==> src/rtl/axi_stream_remove_header.sv <==
// Strips N leading bytes from each AXI-Stream packet and re-packs the remainder MSB-first.
// Optional macro REMOVE_HDR_CAPTURE_EN adds header_out/header_valid.
module axi_stream_remove_header #(
  parameter int DATA_WD      = 32,
  parameter int DATA_BYTE_WD = DATA_WD / 8,
  parameter int BYTE_CNT_WD  = $clog2(DATA_BYTE_WD)
) (
  input  logic                    clk,
  input  logic                    rst_n,
  input  logic                    valid_in,
  input  logic [DATA_WD-1:0]      data_in,
  input  logic [DATA_BYTE_WD-1:0] keep_in,
  input  logic                    last_in,
  output logic                    ready_in,
  output logic                    valid_out,
  output logic [DATA_WD-1:0]      data_out,
  output logic [DATA_BYTE_WD-1:0] keep_out,
  output logic                    last_out,
  input  logic                    ready_out,
  input  logic                    valid_remove,
  input  logic [BYTE_CNT_WD-1:0]  byte_remove,
  output logic                    ready_remove
`ifdef REMOVE_HDR_CAPTURE_EN
  ,
  output logic [DATA_WD-1:0]      header_out,
  output logic                    header_valid
`endif
);

  localparam int CW = BYTE_CNT_WD + 1;
  localparam int SW = BYTE_CNT_WD + 4;

  localparam logic [1:0] S_IDLE   = 2'd0;
  localparam logic [1:0] S_FIRST  = 2'd1;
  localparam logic [1:0] S_STREAM = 2'd2;
  localparam logic [1:0] S_FLUSH  = 2'd3;

  function automatic logic [DATA_BYTE_WD-1:0] f_keep(input logic [CW-1:0] cnt);
    logic [DATA_BYTE_WD-1:0] m;
    m = '0;
    for (int i = 0; i < DATA_BYTE_WD; i++) m[DATA_BYTE_WD-1-i] = (CW'(i) < cnt);
    return m;
  endfunction

  function automatic logic [DATA_WD-1:0] f_lanes(input logic [DATA_BYTE_WD-1:0] keep);
    logic [DATA_WD-1:0] d;
    d = '0;
    for (int i = 0; i < DATA_BYTE_WD; i++) d[8*i +: 8] = {8{keep[i]}};
    return d;
  endfunction

  function automatic logic [CW-1:0] f_count(input logic [DATA_BYTE_WD-1:0] keep);
    logic [CW-1:0] c;
    c = '0;
    for (int i = 0; i < DATA_BYTE_WD; i++) c = c + CW'(keep[i]);
    return c;
  endfunction

  logic [1:0]              r_state, w_state_nxt;
  logic [BYTE_CNT_WD-1:0]  r_n, w_n_nxt;
  logic [DATA_WD-1:0]      r_prev;
  logic [CW-1:0]           r_flush_cnt, w_flush_cnt_nxt;
  logic                    r_valid_out, r_last_out;
  logic [DATA_WD-1:0]      r_data_out;
  logic [DATA_BYTE_WD-1:0] r_keep_out;

  logic                    w_out_free, w_in_fire, w_rm_fire, w_prev_ld;
  logic                    w_emit, w_emit_last;
  logic [DATA_WD-1:0]      w_emit_data, w_str_data, w_fl_data, w_first_data;
  logic [CW-1:0]           w_emit_cnt, w_k, w_n_ext, w_full;
  logic [DATA_BYTE_WD-1:0] w_emit_keep;
  logic [BYTE_CNT_WD+2:0]  w_shamt;
  logic [SW-1:0]           w_rshamt;

  assign w_out_free   = !r_valid_out || ready_out;
  assign ready_in     = ((r_state == S_FIRST) || (r_state == S_STREAM)) && w_out_free;
  assign ready_remove = (r_state == S_IDLE);
  assign w_in_fire    = valid_in && ready_in;
  assign w_rm_fire    = valid_remove && ready_remove;
  assign w_k          = f_count(keep_in);
  assign w_n_ext      = {1'b0, r_n};
  assign w_full       = CW'(DATA_BYTE_WD);
  assign w_shamt      = {r_n, 3'b000};
  assign w_rshamt     = SW'(DATA_WD) - SW'(w_shamt);
  // Residual is the previous beat's low bytes; the new beat supplies the top N bytes.
  assign w_str_data   = (r_prev << w_shamt) | (data_in >> w_rshamt);
  assign w_fl_data    = r_prev << w_shamt;
  assign w_first_data = data_in << w_shamt;
  assign w_emit_keep  = f_keep(w_emit_cnt);

  assign valid_out = r_valid_out;
  assign data_out  = r_data_out;
  assign keep_out  = r_keep_out;
  assign last_out  = r_last_out;

  // Next-state, output-beat and residual bookkeeping
  always_comb begin
    w_state_nxt     = r_state;
    w_n_nxt         = r_n;
    w_flush_cnt_nxt = r_flush_cnt;
    w_prev_ld       = 1'b0;
    w_emit          = 1'b0;
    w_emit_data     = '0;
    w_emit_cnt      = '0;
    w_emit_last     = 1'b0;
    case (r_state)
      S_IDLE: begin
        if (w_rm_fire) begin
          w_n_nxt     = byte_remove;
          w_state_nxt = S_FIRST;
        end else begin
          w_state_nxt = S_IDLE;
        end
      end
      S_FIRST: begin
        if (w_in_fire) begin
          w_prev_ld = 1'b1;
          if (last_in) begin
            w_state_nxt = S_IDLE;
            if (w_k > w_n_ext) begin
              w_emit      = 1'b1;
              w_emit_data = w_first_data;
              w_emit_cnt  = w_k - w_n_ext;
              w_emit_last = 1'b1;
            end else begin
              w_emit = 1'b0;
            end
          end else begin
            w_state_nxt = S_STREAM;
            if (r_n == '0) begin
              w_emit      = 1'b1;
              w_emit_data = data_in;
              w_emit_cnt  = w_full;
            end else begin
              w_emit = 1'b0;
            end
          end
        end else begin
          w_state_nxt = S_FIRST;
        end
      end
      S_STREAM: begin
        if (w_in_fire) begin
          w_prev_ld = 1'b1;
          w_emit    = 1'b1;
          if (r_n == '0) begin
            w_emit_data = data_in;
            w_emit_cnt  = w_k;
            w_emit_last = last_in;
            w_state_nxt = last_in ? S_IDLE : S_STREAM;
          end else if (!last_in) begin
            w_emit_data = w_str_data;
            w_emit_cnt  = w_full;
          end else if (w_k <= w_n_ext) begin
            w_emit_data = w_str_data;
            w_emit_cnt  = w_full - w_n_ext + w_k;
            w_emit_last = 1'b1;
            w_state_nxt = S_IDLE;
          end else begin
            w_emit_data     = w_str_data;
            w_emit_cnt      = w_full;
            w_flush_cnt_nxt = w_k - w_n_ext;
            w_state_nxt     = S_FLUSH;
          end
        end else begin
          w_state_nxt = S_STREAM;
        end
      end
      S_FLUSH: begin
        if (w_out_free) begin
          w_emit          = 1'b1;
          w_emit_data     = w_fl_data;
          w_emit_cnt      = r_flush_cnt;
          w_emit_last     = 1'b1;
          w_flush_cnt_nxt = '0;
          w_state_nxt     = S_IDLE;
        end else begin
          w_state_nxt = S_FLUSH;
        end
      end
      default: begin
        w_state_nxt = S_IDLE;
      end
    endcase
  end

  // Control state, strip count and residual registers
  always_ff @(posedge clk or negedge rst_n) begin
    if (!rst_n) begin
      r_state     <= S_IDLE;
      r_n         <= '0;
      r_prev      <= '0;
      r_flush_cnt <= '0;
    end else begin
      r_state     <= w_state_nxt;
      r_n         <= w_n_nxt;
      r_flush_cnt <= w_flush_cnt_nxt;
      if (w_prev_ld) r_prev <= data_in;
    end
  end

  // Output beat register; holds while stalled, unused lanes forced to zero
  always_ff @(posedge clk or negedge rst_n) begin
    if (!rst_n) begin
      r_valid_out <= 1'b0;
      r_data_out  <= '0;
      r_keep_out  <= '0;
      r_last_out  <= 1'b0;
    end else if (w_emit) begin
      r_valid_out <= 1'b1;
      r_data_out  <= w_emit_data & f_lanes(w_emit_keep);
      r_keep_out  <= w_emit_keep;
      r_last_out  <= w_emit_last;
    end else if (ready_out) begin
      r_valid_out <= 1'b0;
    end
  end

`ifdef REMOVE_HDR_CAPTURE_EN
  // Capture stripped header bytes from the first beat of each packet
  always_ff @(posedge clk or negedge rst_n) begin
    if (!rst_n) begin
      header_out   <= '0;
      header_valid <= 1'b0;
    end else if ((r_state == S_FIRST) && w_in_fire && (r_n != '0)) begin
      header_out   <= data_in & f_lanes(f_keep(w_n_ext));
      header_valid <= 1'b1;
    end else begin
      header_valid <= 1'b0;
    end
  end
`endif

endmodule

==> config.mk <==
export PLATFORM = asap7
export DESIGN_NAME = axi_stream_remove_header
export DESIGN_NICKNAME = d
export VERILOG_FILES = /design/src/rtl/axi_stream_remove_header.sv
export SDC_FILE = /design/constraint.sdc
export NUM_CORES = 1
export LEC_CHECK = 0
export ABC_AREA = 1
export BUFFER_PORTS_ARGS = -buffer_cell BUFx4_ASAP7_75t_R
export CAP_MARGIN = 20
export CORE_MARGIN = 1
export CORE_UTILIZATION = 63
export CORNER = TC
export CTS_CLUSTER_SIZE = 24
export DETAILED_ROUTE_END_ITERATION = 7
export PLACE_DENSITY = 0.87
export SLEW_MARGIN = 20
export SYNTH_ARGS = -nofsm -noshare
export SYNTH_HDL_FRONTEND = slang
export SYNTH_SLANG_ARGS = --single-unit
==> constraint.sdc <==
# times in ps, capacitances in fF
create_clock -name clk -period 880 [get_ports clk]
set_input_delay 220 -clock clk [delete_from_list [all_inputs] [get_ports clk]]
set_output_delay 220 -clock clk [all_outputs]
set_load 0.5 [all_outputs]
==> impl_metrics.json <==
{
  "finish.instance_area_sq_um": 103,
  "reg2reg_depth": 7,
  "cts.reportedPaths.clkPinSlew_ps": 27,
  "avgViaCountPerCell": 7.70,
  "placed_area_sq_um": 101,
  "cts_root_buf": "BUFx4",
  "ff_latch_area_sq_um": 29.2,
  "wl_m2_um": 699,
  "tns_ps": 0,
  "synthCells": 735,
  "grt_pass1_wl_mm": 3.50,
  "fmax_mhz": 1350,
  "grt_overflow": 0,
  "crit_path_cell_trace": "BUFx4 > INVx1 > FAx1 > NAND2x1 > INVx2 > FAx1 > INVx1 > AOI21x1 > OAI21x1 > NOR2x2 > INVx2 > OAI22x1",
  "drc": 0,
  "antenna_cells": 0,
  "cp.depth": 12,
  "slew_headroom": 0.314,
  "wire_per_inst_um": 2.33,
  "m4_length_um": 378,
  "layout_setup_ws_ps": 138,
  "io_pins": 84,
  "slowest_delay_ps": 131,
  "critPathLaunchType": "primary input",
  "dieHeight_um": 13.9,
  "cts_buffers": 9,
  "ir_drop_mv": 2.30,
  "cts_tree": "done",
  "power.density_mw_per_mm2": 6960,
  "worstPathRequired_ps": 924,
  "reg2reg_slack_ps": 244,
  "maxCapViolCount": 0,
  "critPathMaxFanout": 26,
  "avgSynthCellArea_sq_um": 0.121,
  "total_power_mw": 0.719,
  "period_share": 0.843,
  "finalNetCount": 922,
  "ant_nets": 0,
  "crit_path_start": "keep_in[1]",
  "yosysSeqAreaShare": 0.327,
  "path_buf_inv": 5,
  "start_util": 0.650,
  "outcome": "finished, final reports clean",
  "min_path_type": "reg -> reg",
  "wirelength_mm": 2.25,
  "fin_worst_skew_ps": 4.56,
  "cts_setup_buffers": 0,
  "p_leak_nw": 77.6,
  "post-place-ws_ps": 76.7,
  "clock_path_buffers": 2,
  "stdcell_count": 967,
  "rsz0062_at_grt": "no",
  "synth-seq-cells": 77,
  "ys_warn_count": 1,
  "cp-end-kind": "flip-flop",
  "criticalPathCategory": "in -> reg",
  "cts_resized": 0,
  "r2r_end": "data_out[1]$_DFFE_PN0P_",
  "area_growth_pct": 15.8,
  "tightest_slew_ps": 219,
  "first_iter_violations": 156,
  "track_usage": 0.143,
  "portBuffers": 83,
  "async_flop_share": 1.00,
  "die_w_um": 13.9,
  "crit_path_end": "data_out[1]$_DFFE_PN0P_",
  "cts.sinks": 77,
  "htree_levels": 3,
  "setup_viol": 0,
  "final_max_slew_viol_count": 0,
  "synthFlopType": "DFFASRHQNx1",
  "drtPass1Iterations": 4,
  "dp.cells": 950,
  "fillers": 739,
  "gp_congestion": 0.630,
  "rr_startpoint": "r_n[0]$_DFFE_PN0P_",
  "grt_max_degree": 78,
  "clk_latency_ps": 67,
  "netlist_area_sq_um": 89.3,
  "vias": 7449,
  "multi_input_area_sq_um": 51.6,
  "dieArea_sq_um": 193,
  "cp_slowest_cell": "FAx1",
  "cp_top_family": "adder cells",
  "ys_types": 34,
  "core_area_sq_um": 137,
  "first_global_vias": 6775,
  "final_hold_viol_count": 0,
  "wl_m3_mm": 1.07,
  "cp.arrival_ps": 785,
  "place_hpwl_mm": 1.64,
  "drive_gt1_frac": 0.224,
  "row_count": 43,
  "fin_crit_ps": 742,
  "holdBufCountCts": 0
}
==> metal layers <==
metal / track usage / vias up / part of all wire
M4: 0.0339 / 116 / 0.17
M2: 0.338 / 3900 / 0.31
M5: 0.0507 / 2 / 0.045
M3: 0.281 / 783 / 0.48
M1: - / 2648 / -
M6: 0 / 0 / 0.0013
M7: 0 / - / 0
==> power by group <==
| group | switching, mW | total (mW) | internal [mW] |
|---|---|---|---|
| Clock | 0.0416 | 0.0651 | 0.0235 |
| Sequential | 0.0307 | 0.187 | 0.156 |
| Combinational | 0.276 | 0.468 | 0.191 |
==> worst min-delay path by stage <==
stage                     cells past startpoint                     from                      end
after floorplan                               1  keep_out[1]$_DFFE_PN0P_  keep_out[1]$_DFFE_PN0P_
after global placement                        1  keep_out[3]$_DFFE_PN0P_  keep_out[3]$_DFFE_PN0P_
after detailed placement                      1  keep_out[2]$_DFFE_PN0P_  keep_out[2]$_DFFE_PN0P_
after CTS                                     1  keep_out[2]$_DFFE_PN0P_  keep_out[2]$_DFFE_PN0P_
after global routing                          1  keep_out[3]$_DFFE_PN0P_  keep_out[3]$_DFFE_PN0P_
final                                         1  keep_out[2]$_DFFE_PN0P_  keep_out[2]$_DFFE_PN0P_
==> cell usage in the layout (no fill, tap or decap), types with 6 or more instances in the layout <==
cell type,instances
INVx1,116
AND3x1,39
NOR2x1,58
INVx2,8
AOI22x1,14
AO21x1,106
AO22x1,15
OA21x2,28
BUFx3,6
BUFx4,92
OAI22x1,19
TIEHIx1,77
AND2x2,40
AOI21x1,13
OAI21x1,43
NAND2x1,66
DFFASRHQNx1,77
NOR3x1,8
OR3x1,8
==> flip-flops by register name, summed over array words and instances (netlist names) <==
name and count:
r_prev 32, r_n 2, keep_out 4, last_out 1, data_out 32, valid_out 1, r_flush_cnt 3, r_state 2
==> synthesized netlist by cell type, types with 5 or more instances <==
library cell  number  area (sq um)
OA21x2            28          2.86
AND3x1            39          3.41
AOI221x1           5          1.02
INVx2              8         0.467
AO22x1            15          1.97
NAND3x1            5         0.802
OAI22x1           19          2.77
NOR3x1             8          1.28
NOR2x1            58          5.07
OAI21x1           43          5.02
AOI22x1           14          2.04
AOI21x1           13          1.52
NAND2x1           66          5.77
NOR2x2             5         0.729
BUFx2             29          2.11
OR3x1              8         0.700
DFFASRHQNx1       77          29.2
INVx1            116          5.07
AO21x1           106          9.27
AOI211x1           5         0.875
AND2x2            40          3.50
==> final cells by class <==
cell class                      count  share of cell area
Clock inverter                      6             0.00762
Clock buffer                       10             0.00959
Tap cell                           86              0.0243
Multi-Input combinational cell    497               0.499
Inverter                          124              0.0536
Timing Repair Buffer               90              0.0912
Tie cell                           77              0.0326
Sequential cell                    77               0.282
==> per-stage QoR <==
stage	hold slack (ps)	utilization
after floorplan	55.2	-
after global placement	57.2	0.737
after detailed placement	57.6	0.737
after CTS	56.6	0.750
after global routing	57.9	0.753
final	56.5	0.753
==> worst register-to-register path, stage by stage (launching register included) <==
cell,delay (ps)
DFFASRHQNx1,130
NAND2x1,125
NOR2x1,72
NAND2x1,68
OAI21x1,37
NOR2x2,74
INVx2,77
OAI22x1,33
==> kinds of logic (layout without fill, tap and decap cells) <==
kind of cell               count (synthesis)  count (layout)  synth area share
AOI/OAI and AO/OA                        258             258             0.321
xor gates and xnor gates                   2               2           0.00359
adders and majority gates                  2               2           0.00457
buffers and inverters                    160             230            0.0952
DFF                                       77              77             0.327
other                                      1              77          0.000490
and+or+nand+nor                          235             235             0.248
(Power assumes the default switching activity.)
